<file path="src/rtl/clk_gen_ctrl.sv">
//==============================================================================
// Module   : clk_gen_ctrl
// Summary  : Multi-channel programmable clock-enable generator with lock gate,
//            glitch-free divide updates and per-channel reset release.
//            Optional phase alignment: define CLK_GEN_PHASE_ALIGN_EN.
// Revision : 1.0 - initial release
//==============================================================================
`default_nettype none

module clk_gen_ctrl #(
    parameter int CHANNELS    = 4,
    parameter int DIV_W       = 8,
    parameter int DIV_INIT    = 1,
    parameter int LOCK_CYCLES = 16
) (
    input  logic                      clk_in,
    input  logic                      reset,
    input  logic [CHANNELS*DIV_W-1:0] div_i,
    input  logic [CHANNELS-1:0]       div_load_i,
    input  logic                      sync_i,
    output logic [CHANNELS-1:0]       clk_en_o,
    output logic [CHANNELS-1:0]       clk_div_o,
    output logic                      locked_o,
    output logic [CHANNELS-1:0]       rst_n_o
);

    localparam int               LOCK_W    = $clog2(LOCK_CYCLES + 1);
    localparam logic [DIV_W-1:0] DIV_RESET = DIV_W'(DIV_INIT);
    localparam logic [DIV_W-1:0] DIV_ONE   = DIV_W'(1);
    localparam logic [DIV_W-1:0] DIV_ZERO  = '0;
    localparam logic [LOCK_W-1:0] LOCK_LAST = LOCK_W'(LOCK_CYCLES - 1);
    localparam logic [LOCK_W-1:0] LOCK_ONE  = LOCK_W'(1);

    logic [LOCK_W-1:0]   lock_cnt_q, lock_cnt_d;
    logic                locked_q, locked_d;

    logic [DIV_W-1:0]    div_q  [CHANNELS];
    logic [DIV_W-1:0]    div_d  [CHANNELS];
    logic [DIV_W-1:0]    cnt_q  [CHANNELS];
    logic [DIV_W-1:0]    cnt_d  [CHANNELS];
    logic [DIV_W-1:0]    pend_q [CHANNELS];
    logic [DIV_W-1:0]    pend_d [CHANNELS];
    logic [CHANNELS-1:0] pend_v_q, pend_v_d;
    logic [CHANNELS-1:0] en_q, en_d;
    logic [CHANNELS-1:0] tgl_q, tgl_d;
    logic [CHANNELS-1:0] rls_q, rls_d;

    logic                align;

`ifdef CLK_GEN_PHASE_ALIGN_EN
    assign align = sync_i & locked_q;
`else
    logic unused_sync;
    assign unused_sync = sync_i;
    assign align       = 1'b0;
`endif

    // Lock counter stops once locked; locked stays high until reset.
    always_comb begin
        lock_cnt_d = lock_cnt_q;
        locked_d   = locked_q;
        if (!locked_q) begin
            lock_cnt_d = lock_cnt_q + LOCK_ONE;
            if (lock_cnt_q == LOCK_LAST) begin
                locked_d = 1'b1;
            end
        end
    end

    always_comb begin
        for (int c = 0; c < CHANNELS; c++) begin
            div_d[c]    = div_q[c];
            cnt_d[c]    = cnt_q[c];
            pend_d[c]   = pend_q[c];
            pend_v_d[c] = pend_v_q[c];
            en_d[c]     = 1'b0;
            tgl_d[c]    = tgl_q[c];
            rls_d[c]    = rls_q[c] | en_q[c];

            if (align) begin
                cnt_d[c] = DIV_ZERO;
                tgl_d[c] = 1'b0;
                if (pend_v_q[c]) begin
                    div_d[c]    = pend_q[c];
                    pend_v_d[c] = 1'b0;
                end
            end else if (locked_q) begin
                if (div_q[c] == DIV_ZERO) begin
                    cnt_d[c] = DIV_ZERO;
                    tgl_d[c] = 1'b0;
                    if (pend_v_q[c]) begin
                        div_d[c]    = pend_q[c];
                        pend_v_d[c] = 1'b0;
                    end
                end else if (cnt_q[c] == div_q[c] - DIV_ONE) begin
                    // New ratios only take effect on a period boundary.
                    cnt_d[c] = DIV_ZERO;
                    en_d[c]  = 1'b1;
                    tgl_d[c] = ~tgl_q[c];
                    if (pend_v_q[c]) begin
                        div_d[c]    = pend_q[c];
                        pend_v_d[c] = 1'b0;
                        if (pend_q[c] == DIV_ZERO) begin
                            tgl_d[c] = 1'b0;
                        end
                    end
                end else begin
                    cnt_d[c] = cnt_q[c] + DIV_ONE;
                end
            end

            // A load after the apply above leaves the newer value pending.
            if (div_load_i[c]) begin
                pend_d[c]   = div_i[c*DIV_W +: DIV_W];
                pend_v_d[c] = 1'b1;
            end
        end
    end

    always_ff @(posedge clk_in or negedge reset) begin
        if (!reset) begin
            lock_cnt_q <= '0;
            locked_q   <= 1'b0;
            pend_v_q   <= '0;
            en_q       <= '0;
            tgl_q      <= '0;
            rls_q      <= '0;
            for (int c = 0; c < CHANNELS; c++) begin
                div_q[c]  <= DIV_RESET;
                cnt_q[c]  <= DIV_ZERO;
                pend_q[c] <= DIV_ZERO;
            end
        end else begin
            lock_cnt_q <= lock_cnt_d;
            locked_q   <= locked_d;
            pend_v_q   <= pend_v_d;
            en_q       <= en_d;
            tgl_q      <= tgl_d;
            rls_q      <= rls_d;
            for (int c = 0; c < CHANNELS; c++) begin
                div_q[c]  <= div_d[c];
                cnt_q[c]  <= cnt_d[c];
                pend_q[c] <= pend_d[c];
            end
        end
    end

    assign clk_en_o  = en_q;
    assign clk_div_o = tgl_q;
    assign locked_o  = locked_q;
    assign rst_n_o   = rls_q;

endmodule

`default_nettype wire
</file>
<file path="config.mk">
export PLATFORM = asap7
export DESIGN_NAME = clk_gen_ctrl
export DESIGN_NICKNAME = d
export VERILOG_FILES = /design/src/rtl/clk_gen_ctrl.sv
export SDC_FILE = /design/constraint.sdc
export NUM_CORES = 1
export LEC_CHECK = 0
export CAP_MARGIN = 20
export CORE_UTILIZATION = 40
export CORNER = BC
export CTS_BUF_LIST = BUFx4_ASAP7_75t_R
export CTS_CLUSTER_SIZE = 8
export DETAILED_ROUTE_END_ITERATION = 8
export DONT_BUFFER_PORTS = 1
export PLACE_DENSITY = 0.63
export SYNTH_ARGS = -nofsm -noshare
export SYNTH_HDL_FRONTEND = slang
export SYNTH_SLANG_ARGS = --single-unit
</file>
<file path="constraint.sdc">
# times in ps, capacitances in fF
create_clock -name clk_in -period 275 [get_ports clk_in]
set_input_delay 55 -clock clk_in [delete_from_list [all_inputs] [get_ports clk_in]]
set_output_delay 55 -clock clk_in [all_outputs]
set_load 0.5 [all_outputs]
</file>
* Word-level counts from Yosys, hierarchy flattened *
Index checks and enable logic that the tools add are counted.

word-level totals
  ROM bits = 0
  memories = 0
  output and inout bits = 13
  bits in registers = 118
  word-level logic and storage cells = 140
  bits of input ports = 39
  bits in latches = 0
  memory bits (writable) = 0

operators by class
  reductions and logical operators = 28
  $lt $le $gt $ge = 0
  shift operators = 0
  equality and inequality tests = 5
  bitwise operators = 8
  add/sub/neg operators = 9
  multiplexer cells = 66
  divide/modulo/power cells = 0
  multiply operators = 0

operators by type and width
  operator               count
  $mux W8                20
  $logic_not A8 Y1       8
  $mux W1                46
  $add A8 B1 Y8 const B  4
  $eq A8 B8 Y1           4
  $sub A8 B1 Y8 const B  4
  $reduce_and A2 Y1      8
  $reduce_bool A2 Y1     8
  $reduce_bool A3 Y1     4
  $add A5 B1 Y5 const B  1
  $eq A5 B4 Y1 const B   1
  $not A1 Y1             4
  $or A1 B1 Y1           4

* Logic depth before layout (Yosys ltp) *
Gate-level depths: netlist (run 1).

  depth after elaboration = 6
  mapped depth = 8
  gate-level depth less buffers = 6

* Least setup slack after synthesis (run 1) *
OpenSTA, ideal clock, no wires.

  path kind = flip-flop to flip-flop
  from = register div_q[16] in the netlist's numbering
  to = register tgl_q[1], in the netlist clk_div_o[1]
  data required time = 260.1 ps
  data arrival time = 215.3 ps
  path buffers = 0
  slack = 44.8 ps
  clock period less this slack = 230.2 ps
  cell stages (with the launch flop) = 7
  setup time = 14.9 ps
  path through = DFFASRHQNx1 -> AND5x1 -> XNOR2x2 -> OA211x2 -> OA211x2 -> OAI21x1 -> AO22x1

on the way
  word-level cells in the longest chain between the ends = 4
  elaborated cells between the ends (all ways) = 6
  those cells by class = 1 x add/sub; 1 x eq/ne; 1 x mux; 3 x reduce/logical

ends and longest elaborated chain
  what                                 RTL line  RTL
  start: declaration                   37        logic [DIV_W-1:0] div_q [CHANNELS];
  start signal: indexed assignment     141       div_q[c] <= div_d[c];
  $sub A8 B1 Y8                        95        end else if (cnt_q[c] == div_q[c] - DIV_ONE) begin
  $eq A8 B8 Y1                         95
  $reduce_bool A2 Y1 (no source line)  -
  $reduce_and A2 Y1 (no source line)   -
  end signal: assignment               138       tgl_q <= tgl_d;
  end: declaration                     45        logic [CHANNELS-1:0] tgl_q, tgl_d;

Parallel ways exist; a longest one is shown, timed or not.
A chain may end at the register's enable or synchronous reset.

* Worst setup path after layout (run 1) *
  from = register div_q[11] in the netlist's numbering
  to = register div_q[9] in the netlist's numbering

on the way
  word-level cells in the longest chain between the ends = 4
  elaborated cells between the ends (all ways) = 6
  those cells by class = 1 x add/sub; 1 x eq/ne; 1 x mux; 3 x reduce/logical

ends and longest elaborated chain
  what                                 RTL line
  $sub A8 B1 Y8                        95
  $eq A8 B8 Y1                         95
  $reduce_bool A2 Y1 (no source line)  -
  $reduce_and A2 Y1 (no source line)   -

Parallel ways exist; a longest one is shown, timed or not.

==> flow_summary.ini, run 1 <==
[detailed_routing]
drt.antenna.violating_nets = 0
dr_vias = 6150
highest-signal-layer = M5
wl_per_cell_um = 1.79
dr.first_iter.drc_count = 117
dr_wl_m4_um = 125
dr.pass1.iters = 4
m2_length_um = 612
routed-wl-m3_um = 866
route.detailed.vias_per_inst = 6.66
drc_errors = 0
final_routed_wirelength_um = 1650

[pwr]
cell_internal_pwr_w = 0.00189
power.clock.fraction_pct = 14.7
power.density_cell_area_mw_per_mm2 = 27100
p_switching_w = 0.00110
pwr-share-comb_pct = 46.3
p_seq_share_pct = 39.1
peak_supply_drop_uv = 5750
power.switching_fraction_pct = 36.7
p_leak_nw = 53.9

[logic_synthesis]
async_flop_share_pct = 100
dominantRegCellSynth = DFFASRHQNx1_ASAP7_75t_R
synth-xor-area-share_pct = 9.11
synthCells = 626
mappedNetlistArea_um2 = 97.0
synthesis.area_per_instance_um2 = 0.155
synth-compound-area-share_pct = 17.4
synth_comb_area_leader = simple AND/OR/NAND/NOR gates
post_synth_fa_ha_maj_area_fraction_pct = 0
synth-seq-area-share_pct = 46.1
synth_seq_cells = 118
synth_cell_types = 45
yosys_warnings = 1
synthesized_area_fraction_occupied_by_and_or_nand_nor_cells_pct = 21.6

[worst_setup_path]
worst_setup_path_start_kind = flop
ff2ff_setup_slack_ps = 24
end_kind = flop
worstSetupPathType = flop to flop
worstPathArrival_ps = 291
timing.critical_path.fanout_max = 11
timing.critical_path.required_ps = 315

[sta]
finClkSkew_ps = 3.82
finalHoldWorstSlack_ps = 3.15
final_period_minus_worst_setup_slack_ps = 251
totalNegativeSetupSlack_ps = 0
max_freq_mhz = 3990
slew_headroom_pct = -1.20
transition_time_at_the_pin_with_the_least_slew_margin_ps = 324
worst_slack_ps = 24.3
setup_violating_endpoint_count_in_the_final_report = 0
report.final.hold_viol_count = 0
rsz0062_at_grt = false
timing.final.crit_share_pct = 91.2
report.final.slew_viol_count = 12

[grt]
first_global_vias = 5969
global_route.overflow_total = 0
grt_use_total_pct = 6.80
grt_first_pass_wirelength_um = 2730
grt_start_max_net_pins = 118

[cts]
max-clock-path-buffers = 2
clock_edge_transition_at_the_registers_on_the_reported_setup_and_hold_paths_ps = 16
clock_tree.htree_level_count = 4
cts_root_buffer = BUFx4_ASAP7_75t_R
cts-buffers-inserted = 17
numClockSinks = 118
cts_tree = built
clk_latency_ps = 55

[placed_design]
placement.setup.worst_slack_ps = 28.8
io_buffer_count = 0
gpl_wtd_cong = 0.541
dp.cells = 839
hpwlAfterDp_um = 1140

[floorplan]
placementRows = 57
die-area_um2 = 309
fp.coreArea_um2 = 239
design.portCount = 52
die_height_um = 17.6
die_x_um = 17.6
initial_utilization_pct = 40.7

[cells_and_area]
num-nets-final = 837
diodes = 0
layout.cells.most_common_list = DFFASRHQNx1_ASAP7_75t_R (118), TIEHIx1_ASAP7_75t_R (118), INVx1_ASAP7_75t_R (71)
post_route_cells_drive_above_1_share_pct = 30.2
area_growth_syn_to_layout_pct = 13.8
post_layout_cell_count = 923

[min_path]
type_of_the_tightest_min_delay_check = input pin to flop

[status]
violations = slew limit
run_status = finished with violations

[job]
max_cap_violations = 0
-- registers in the layout, indices dropped and copies added (netlist names) --
name and flops:
lock_cnt_q 5, locked_o 1, clk_en_o 4, div_q 32, pend_v_q 4, pend_q 32, clk_div_o 4, rst_n_o 4
cnt_q 32
-- layout make-up --
cell class              count  area (um2)
repair buffers             61        4.65
clock buffers              20        2.04
flip-flops and latches    118        44.7
inverters                  71        3.11
tie cells                 118        5.16
multi-input cells         411        46.7
well taps                 114        3.32
fillers                  1143         128
clock inverters            10       0.744
-- logic make-up after synthesis --
group                     Yosys count
xor gates and xnor gates           55
and+or+nand+nor                   213
other                               1
AOI/OAI and AO/OA                 143
DFF                               118
buffers and inverters              96
-- worst max-delay path: stages, from the launching register on --
cell,delay [ps]
DFFASRHQNx1_ASAP7_75t_R,55
AND5x2_ASAP7_75t_R,42
AND3x1_ASAP7_75t_R,21
XNOR2x2_ASAP7_75t_R,27
AOI211x1_ASAP7_75t_R,39
AO221x1_ASAP7_75t_R,27
OA31x2_ASAP7_75t_R,21
-- cell usage after synthesis (13+ instances only) --
master / number / area share (%)
AND2x2_ASAP7_75t_R: 23 / 2.1
AND3x1_ASAP7_75t_R: 37 / 3.3
AND4x1_ASAP7_75t_R: 13 / 1.4
AO21x1_ASAP7_75t_R: 46 / 4.1
BUFx2_ASAP7_75t_R: 16 / 1.2
DFFASRHQNx1_ASAP7_75t_R: 118 / 46
INVx1_ASAP7_75t_R: 71 / 3.2
NAND2x1_ASAP7_75t_R: 25 / 2.3
NOR2x1_ASAP7_75t_R: 40 / 3.6
OA211x2_ASAP7_75t_R: 13 / 1.6
OA21x2_ASAP7_75t_R: 16 / 1.7
OAI21x1_ASAP7_75t_R: 19 / 2.3
OR3x1_ASAP7_75t_R: 24 / 2.2
XNOR2x2_ASAP7_75t_R: 28 / 4.6
XOR2x2_ASAP7_75t_R: 26 / 4.3
-- what timing repair did --
item | in CTS | in global routing
endpoints found under the hold margin | 145 | 9
hold buffers | 49 | 5
setup buffers | 0 | 0
-- power by group through the flow --
stage          logic, W  registers, W  clock network (W)
6_report        0.00138       0.00117           0.000438
2_1_floorplan   0.00134       0.00113                  0
3_5_place_dp    0.00135       0.00118                  0
5_1_grt         0.00144       0.00119           0.000467
4_1_cts         0.00138       0.00117           0.000446
3_3_place_gp    0.00133       0.00118                  0
-- worst paths after layout --
check / startpoint / endpoint / cells past startpoint
hold / removal: div_load_i[3] / pend_v_q[3]$_DFFE_PN0P_ / 2
hold reg to reg: clk_en_o[3]$_DFF_PN0_ / rst_n_o[3]$_DFF_PN0_ / 1
setup / recovery: div_q[11]$_DFFE_PN0P_ / div_q[9]$_DFFE_PN0P_ / 6
max in group asynchronous: reset / div_q[16]$_DFFE_PN1P_ / 1
min in group asynchronous: reset / pend_q[5]$_DFFE_PN0P_ / 1
setup reg to reg: div_q[11]$_DFFE_PN0P_ / div_q[9]$_DFFE_PN0P_ / 6
-- through the flow --
stage	cell area, um2	utilization, %	power, W
global route	110	46.3	0.00309
detailed placement	104	43.4	0.00253
global placement	104	43.4	0.00250
CTS	110	46.2	0.00300
finish	110	46.3	0.00299
floorplan	102	-	0.00246
-- per-layer routing --
metal	track usage (%)	up-vias
M1	-	2378
M2	14.7	3478
M3	14.1	251
M4	2.53	43
M5	2.03	0
M6	0	0
M7	0	-
Note: power is estimated with default switching activity, not from simulation.
==> inputs of run 2 (changes only) <==
--- a/config.mk
+++ b/config.mk
@@ -6,6 +6,7 @@
 export NUM_CORES = 1
 export LEC_CHECK = 0
 export CAP_MARGIN = 20
+export CORE_MARGIN = 1.5
 export CORE_UTILIZATION = 40
 export CORNER = BC
 export CTS_BUF_LIST = BUFx4_ASAP7_75t_R
==> run 2 against run 1 <==
  * Sequential power about the same
  * Register-to-register slack about the same
  * Non-clock buffer count up 3
  * Total power up 0.32%
  * Sequential cell count unchanged
  * The run now ends clean
  * Cell area up 0.32%
  * Maximum frequency down 1.8%
  * Combinational power about the same
  * Critical endpoint is now locked_o
  * Core utilization about the same
==> flow_summary.ini, run 2 (synthesis gave the netlist of run 1 again) <==
[worst_setup_path]
timing.critical_path.fanout_max = 22
worst_setup_path_start_kind = flop
worst_r2r_startpoint = div_q[11]$_DFFE_PN0P_
timing.critical_path.required_ps = 220
worstReg2RegEnd = div_q[9]$_DFFE_PN0P_
reg2reg_depth = 6
worstPathArrival_ps = 200
end_kind = primary output
ff2ff_setup_slack_ps = 23
worstSetupPathType = flop to primary output
critical_path.startpoint = locked_o$_DFF_PN0_

[cts]
cts-buffers-inserted = 17
cts_tree = built
max-clock-path-buffers = 2
numClockSinks = 118
clk_latency_ps = 55
cts_root_buffer = BUFx4_ASAP7_75t_R
clock_edge_transition_at_the_registers_on_the_reported_setup_and_hold_paths_ps = 17
clock_tree.htree_level_count = 4

[floorplan]
placementRows = 57
design.portCount = 52
initial_utilization_pct = 40.5
die-area_um2 = 345
die_x_um = 18.6
die_height_um = 18.6
fp.coreArea_um2 = 239

[detailed_routing]
dr_vias = 6169
drc_errors = 0
m2_length_um = 629
final_routed_wirelength_um = 1660
dr.first_iter.drc_count = 146
drt.antenna.violating_nets = 0
routed-wl-m3_um = 856
wl_per_cell_um = 1.79
dr_wl_m4_um = 124
dr.pass1.iters = 4
route.detailed.vias_per_inst = 6.65

[sta]
finalHoldWorstSlack_ps = 1.23
rsz0062_at_grt = false
transition_time_at_the_pin_with_the_least_slew_margin_ps = 285
totalNegativeSetupSlack_ps = 0
setup_violating_endpoint_count_in_the_final_report = 0
final_period_minus_worst_setup_slack_ps = 255
worst_slack_ps = 19.6
slew_headroom_pct = 10.9
finClkSkew_ps = 4.36
max_freq_mhz = 3920
timing.final.crit_share_pct = 92.9
report.final.slew_viol_count = 0
report.final.hold_viol_count = 0

[job]
max_cap_violations = 0

[placed_design]
gpl_wtd_cong = 0.547
placement.setup.worst_slack_ps = 29.3
io_buffer_count = 0
hpwlAfterDp_um = 1180

[cells_and_area]
layout.cells.most_common_list = DFFASRHQNx1_ASAP7_75t_R (118), TIEHIx1_ASAP7_75t_R (118), INVx1_ASAP7_75t_R (71)
diodes = 0
finish.utilization_pct = 46.3
post_route_cells_drive_above_1_share_pct = 30.6
area_growth_syn_to_layout_pct = 14.2
num-nets-final = 840
filler_cell_count = 1110
biggestRegsByFlops = cnt_q (32), div_q (32), pend_q (32)

[pwr]
p_leak_nw = 54.2
peak_supply_drop_uv = 6620
power.density_cell_area_mw_per_mm2 = 27100

[grt]
grt_start_max_net_pins = 117
grt_use_total_pct = 5.98
global_route.overflow_total = 0
grt_first_pass_wirelength_um = 2770
first_global_vias = 5929

[min_path]
type_of_the_tightest_min_delay_check = input pin to async pin

[status]
run_status = finished, final reports clean
[run 2: cell count changes in the layout (fill, tap and decap cells not counted), sizes merged]
cell,delta
INV,+3
BUF,+2
[run 2: layer usage]
metal / share of wire (%) / global-route usage (%) / up-vias
M1: - / - / 2387
M2: 38 / 13.0 / 3479
M7: 0 / 0 / -
M3: 51 / 12.3 / 255
M4: 7.5 / 2.12 / 48
M6: 0 / 0 / 0
M5: 3.2 / 1.70 / 0
[run 2: worst max-delay path by stage]
stage | slack (ps) | endpoint | cells past startpoint
detailed placement | 29 | div_q[8]$_DFFE_PN1P_ | 6
global placement | 32 | div_q[8]$_DFFE_PN1P_ | 6
finish | 20 | locked_o | 3
floorplan | 45 | clk_div_o[1]$_DFFE_PN0P_ | 6
CTS | 16 | locked_o | 3
global route | 7 | locked_o | 3
[run 2: what timing repair did]
item	CTS	global route
hold buffers	54	3
setup buffers	0	0
hold endpoints to repair	145	6
[run 2: cell type report]
type                            count  area (um2)  share of cell area (%)
Clock buffer                       19        1.94                    1.75
Tie cell                          118        5.16                    4.66
Inverter                           71        3.11                    2.80
Multi-Input combinational cell    411        46.7                    42.1
Sequential cell                   118        44.7                    40.4
Clock inverter                     13       0.977                   0.882
Timing Repair Buffer               64        4.87                    4.40
Tap cell                          114        3.32                    3.00
[run 2: where the power goes]
part           internal [W]  switching, W
logic              0.000836      0.000551
registers          0.000868      0.000301
clock network      0.000187      0.000258
total               0.00189       0.00111
[run 2: worst max-delay path: stages, from the launching register on]
cell and delay (ps):
DFFASRHQNx1_ASAP7_75t_R 68, BUFx3_ASAP7_75t_R 32, INVx1_ASAP7_75t_R 11, BUFx3_ASAP7_75t_R 32
[run 2: per-stage QoR]
step           std cells  cell area, um2  power (W)
2_1_floorplan        743             102    0.00246
3_3_place_gp         839             104    0.00250
3_5_place_dp         839             104    0.00253
4_1_cts              925             111    0.00301
5_1_grt              928             111    0.00310
6_report             928             111    0.00300
==> inputs of run 3 (changes only) <==
--- a/config.mk
+++ b/config.mk
@@ -13,6 +13,7 @@
 export CTS_CLUSTER_SIZE = 8
 export DETAILED_ROUTE_END_ITERATION = 8
 export DONT_BUFFER_PORTS = 1
+export GPL_TIMING_DRIVEN = 0
 export PLACE_DENSITY = 0.63
 export SYNTH_ARGS = -nofsm -noshare
 export SYNTH_HDL_FRONTEND = slang
==> run 3 against run 2 <==
  * Register-to-register slack better by 2 ps
  * Core utilization down 0.067 points
  * Combinational power up 4%
  * Cell area fell by 0.14%
  * Non-clock buffer count decreased by 8
  * Setup slack improved by 5.8 ps
  * Clock power hardly changed
  * Sequential share of layout area increased by 0.058 points
  * First-iteration DRC count is 15% higher
  * Wire length up 5.2%
  * Critical path depth is 3 higher
  * Maximum frequency is 2.3% higher
==> flow_summary.ini, run 3 (synthesis gave the netlist of run 1 again) <==
[worst_setup_path]
reg2reg_depth = 6
worstPathArrival_ps = 289
end_kind = flop
worstSetupPathType = flop to flop
critical_path.slowest_cell = DFFASRHQNx1_ASAP7_75t_R
ff2ff_setup_slack_ps = 25
worst_setup_path_start_kind = flop
capturing_instance_or_port_of_the_critical_path = cnt_q[22]$_DFFE_PN0P_
crit_chain = AND4x1, XNOR2x2, OA211x2, OA211x2, OAI21x1, AND3x1
worst_r2r_startpoint = div_q[16]$_DFFE_PN1P_
timing.critical_path.required_ps = 315
largest_stage_delay_on_the_critical_path_ps = 59
path_common_cell = OA211x2_ASAP7_75t_R
timing.critical_path.fanout_max = 9
critical_path.startpoint = div_q[16]$_DFFE_PN1P_
worstReg2RegEnd = cnt_q[22]$_DFFE_PN0P_

[detailed_routing]
route.detailed.vias_per_inst = 6.84
dr_vias = 6285
final_routed_wirelength_um = 1750
drt.antenna.violating_nets = 0
dr.first_iter.drc_count = 168
wl_per_cell_um = 1.91
drc_errors = 0
dr.pass1.iters = 2

[placed_design]
postPlaceCellArea_um2 = 105
gpl_wtd_cong = 0.547
dp.cells = 857
io_buffer_count = 0
hpwlAfterDp_um = 1250

[cells_and_area]
num-nets-final = 832
layout.cells.most_common_list = DFFASRHQNx1_ASAP7_75t_R (118), TIEHIx1_ASAP7_75t_R (118), INVx1_ASAP7_75t_R (71)
diodes = 0
design_area_um2 = 111
post_layout_cell_count = 919
multi_input_comb_area_um2 = 46.7
area_growth_syn_to_layout_pct = 14.0
filler_cell_count = 1123
biggestRegsByFlops = cnt_q (32), div_q (32), pend_q (32)
post_route_cells_drive_above_1_share_pct = 29.8
sequential_cell_area_um2 = 44.7

[grt]
first_global_vias = 5955
global_route.peak_usage_layer = M3
grt_start_max_net_pins = 116
gr-usage-m2_pct = 13.0
global_route.overflow_total = 0
grt_first_pass_wirelength_um = 2820
grt_use_total_pct = 6.18
gr_layer_usage_m3_pct = 13.3
grtUsagem4_pct = 1.84

[sta]
report.final.slew_viol_count = 0
report.final.hold_viol_count = 0
timing.final.crit_share_pct = 90.7
transition_time_at_the_pin_with_the_least_slew_margin_ps = 264
setup_violating_endpoint_count_in_the_final_report = 0
rsz0062_at_grt = false
finClkSkew_ps = 3.85
max_freq_mhz = 4010
final_period_minus_worst_setup_slack_ps = 250
totalNegativeSetupSlack_ps = 0
slew_headroom_pct = 17.6

[floorplan]
die-area_um2 = 345
design.portCount = 52
fp.coreArea_um2 = 239
initial_utilization_pct = 40.5
die_height_um = 18.6
placementRows = 57
die_x_um = 18.6

[cts]
cts_root_buffer = BUFx4_ASAP7_75t_R
numClockSinks = 118
cts_tree = built
cts-buffers-inserted = 17
clk_latency_ps = 54
clock_edge_transition_at_the_registers_on_the_reported_setup_and_hold_paths_ps = 16
cts_hold_buf = 31
max-clock-path-buffers = 2
post_cts.repair.setup_buffers = 0
clock_tree.htree_level_count = 4

[min_path]
worstHoldStart = div_load_i[0]
type_of_the_tightest_min_delay_check = input pin to flop

[pwr]
power.density_cell_area_mw_per_mm2 = 27500
p_seq_share_pct = 37.9
cell_internal_pwr_w = 0.00192
power.switching_fraction_pct = 36.8
power.clock.fraction_pct = 14.5
p_switching_w = 0.00112
p_leak_nw = 54.8
peak_supply_drop_uv = 6020
pwr-share-comb_pct = 47.6

[job]
max_cap_violations = 0

[status]
run_status = finished, final reports clean
[run 3: cell types whose count changed in the layout (fill, tap and decap cells not counted), sizes merged]
cell / delta
BUF: -7
INV: -2
[run 3: worst min path at each step]
| stage | slack, ps | to | depth (start not counted) |
|---|---|---|---|
| finish | 5 | pend_v_q[0]$_DFFE_PN0P_ | 2 |
| global route | 2 | pend_v_q[0]$_DFFE_PN0P_ | 2 |
| CTS | 4 | pend_v_q[0]$_DFFE_PN0P_ | 2 |
| detailed placement | 36 | rst_n_o[3]$_DFF_PN0_ | 1 |
| global placement | 35 | rst_n_o[3]$_DFF_PN0_ | 1 |
| floorplan | 29 | div_q[0]$_DFFE_PN1P_ | 0 |
[run 3: power groups by stage]
stage          Combinational, W  Clock, W  Sequential [W]
2_1_floorplan           0.00134         0         0.00113
3_3_place_gp            0.00140         0         0.00116
3_5_place_dp            0.00142         0         0.00117
4_1_cts                 0.00145  0.000448         0.00115
5_1_grt                 0.00150  0.000466         0.00117
6_report                0.00145  0.000441         0.00115
[run 3: metal layers]
| metal | vias to the layer above | wire length (um) |
|---|---|---|
| M5 | 0 | 53 |
| M4 | 48 | 133 |
| M2 | 3563 | 641 |
| M1 | 2370 | - |
| M3 | 304 | 924 |
| M7 | - | 0 |
| M6 | 0 | 0 |
[run 3: cell type report]
type                    instances  area share, %
plain buffers                  25           2.21
clock buffers                  20           1.85
clock inverters                11          0.698
inverters                      71           2.81
multi-input cells             411           42.2
flip-flops and latches        118           40.4
well taps                     114           3.00
tie cells                     118           4.67
repair buffers                 31           2.13
[run 3: through the flow]
| step | utilization, % | total power, W | hold WS, ps | setup WS (ps) |
|---|---|---|---|---|
| 6_report | 46.2 | 0.00304 | 5.49 | 25.5 |
| 5_1_grt | 46.2 | 0.00314 | 1.59 | 20.3 |
| 4_1_cts | 46.2 | 0.00304 | 3.62 | 26.6 |
| 3_5_place_dp | 44.1 | 0.00258 | 35.7 | 30.1 |
| 3_3_place_gp | 44.1 | 0.00256 | 35.3 | 31.1 |
| 2_1_floorplan | - | 0.00246 | 29.2 | 44.8 |
[run 3: critical path: cells and delay by family, from the launching register on]
family / cells / cell delay (ps)
xor gates and xnor gates: 1 / 26
AOI/OAI and AO/OA: 3 / 90
and+or+nand+nor: 2 / 57
DFF: 1 / 59
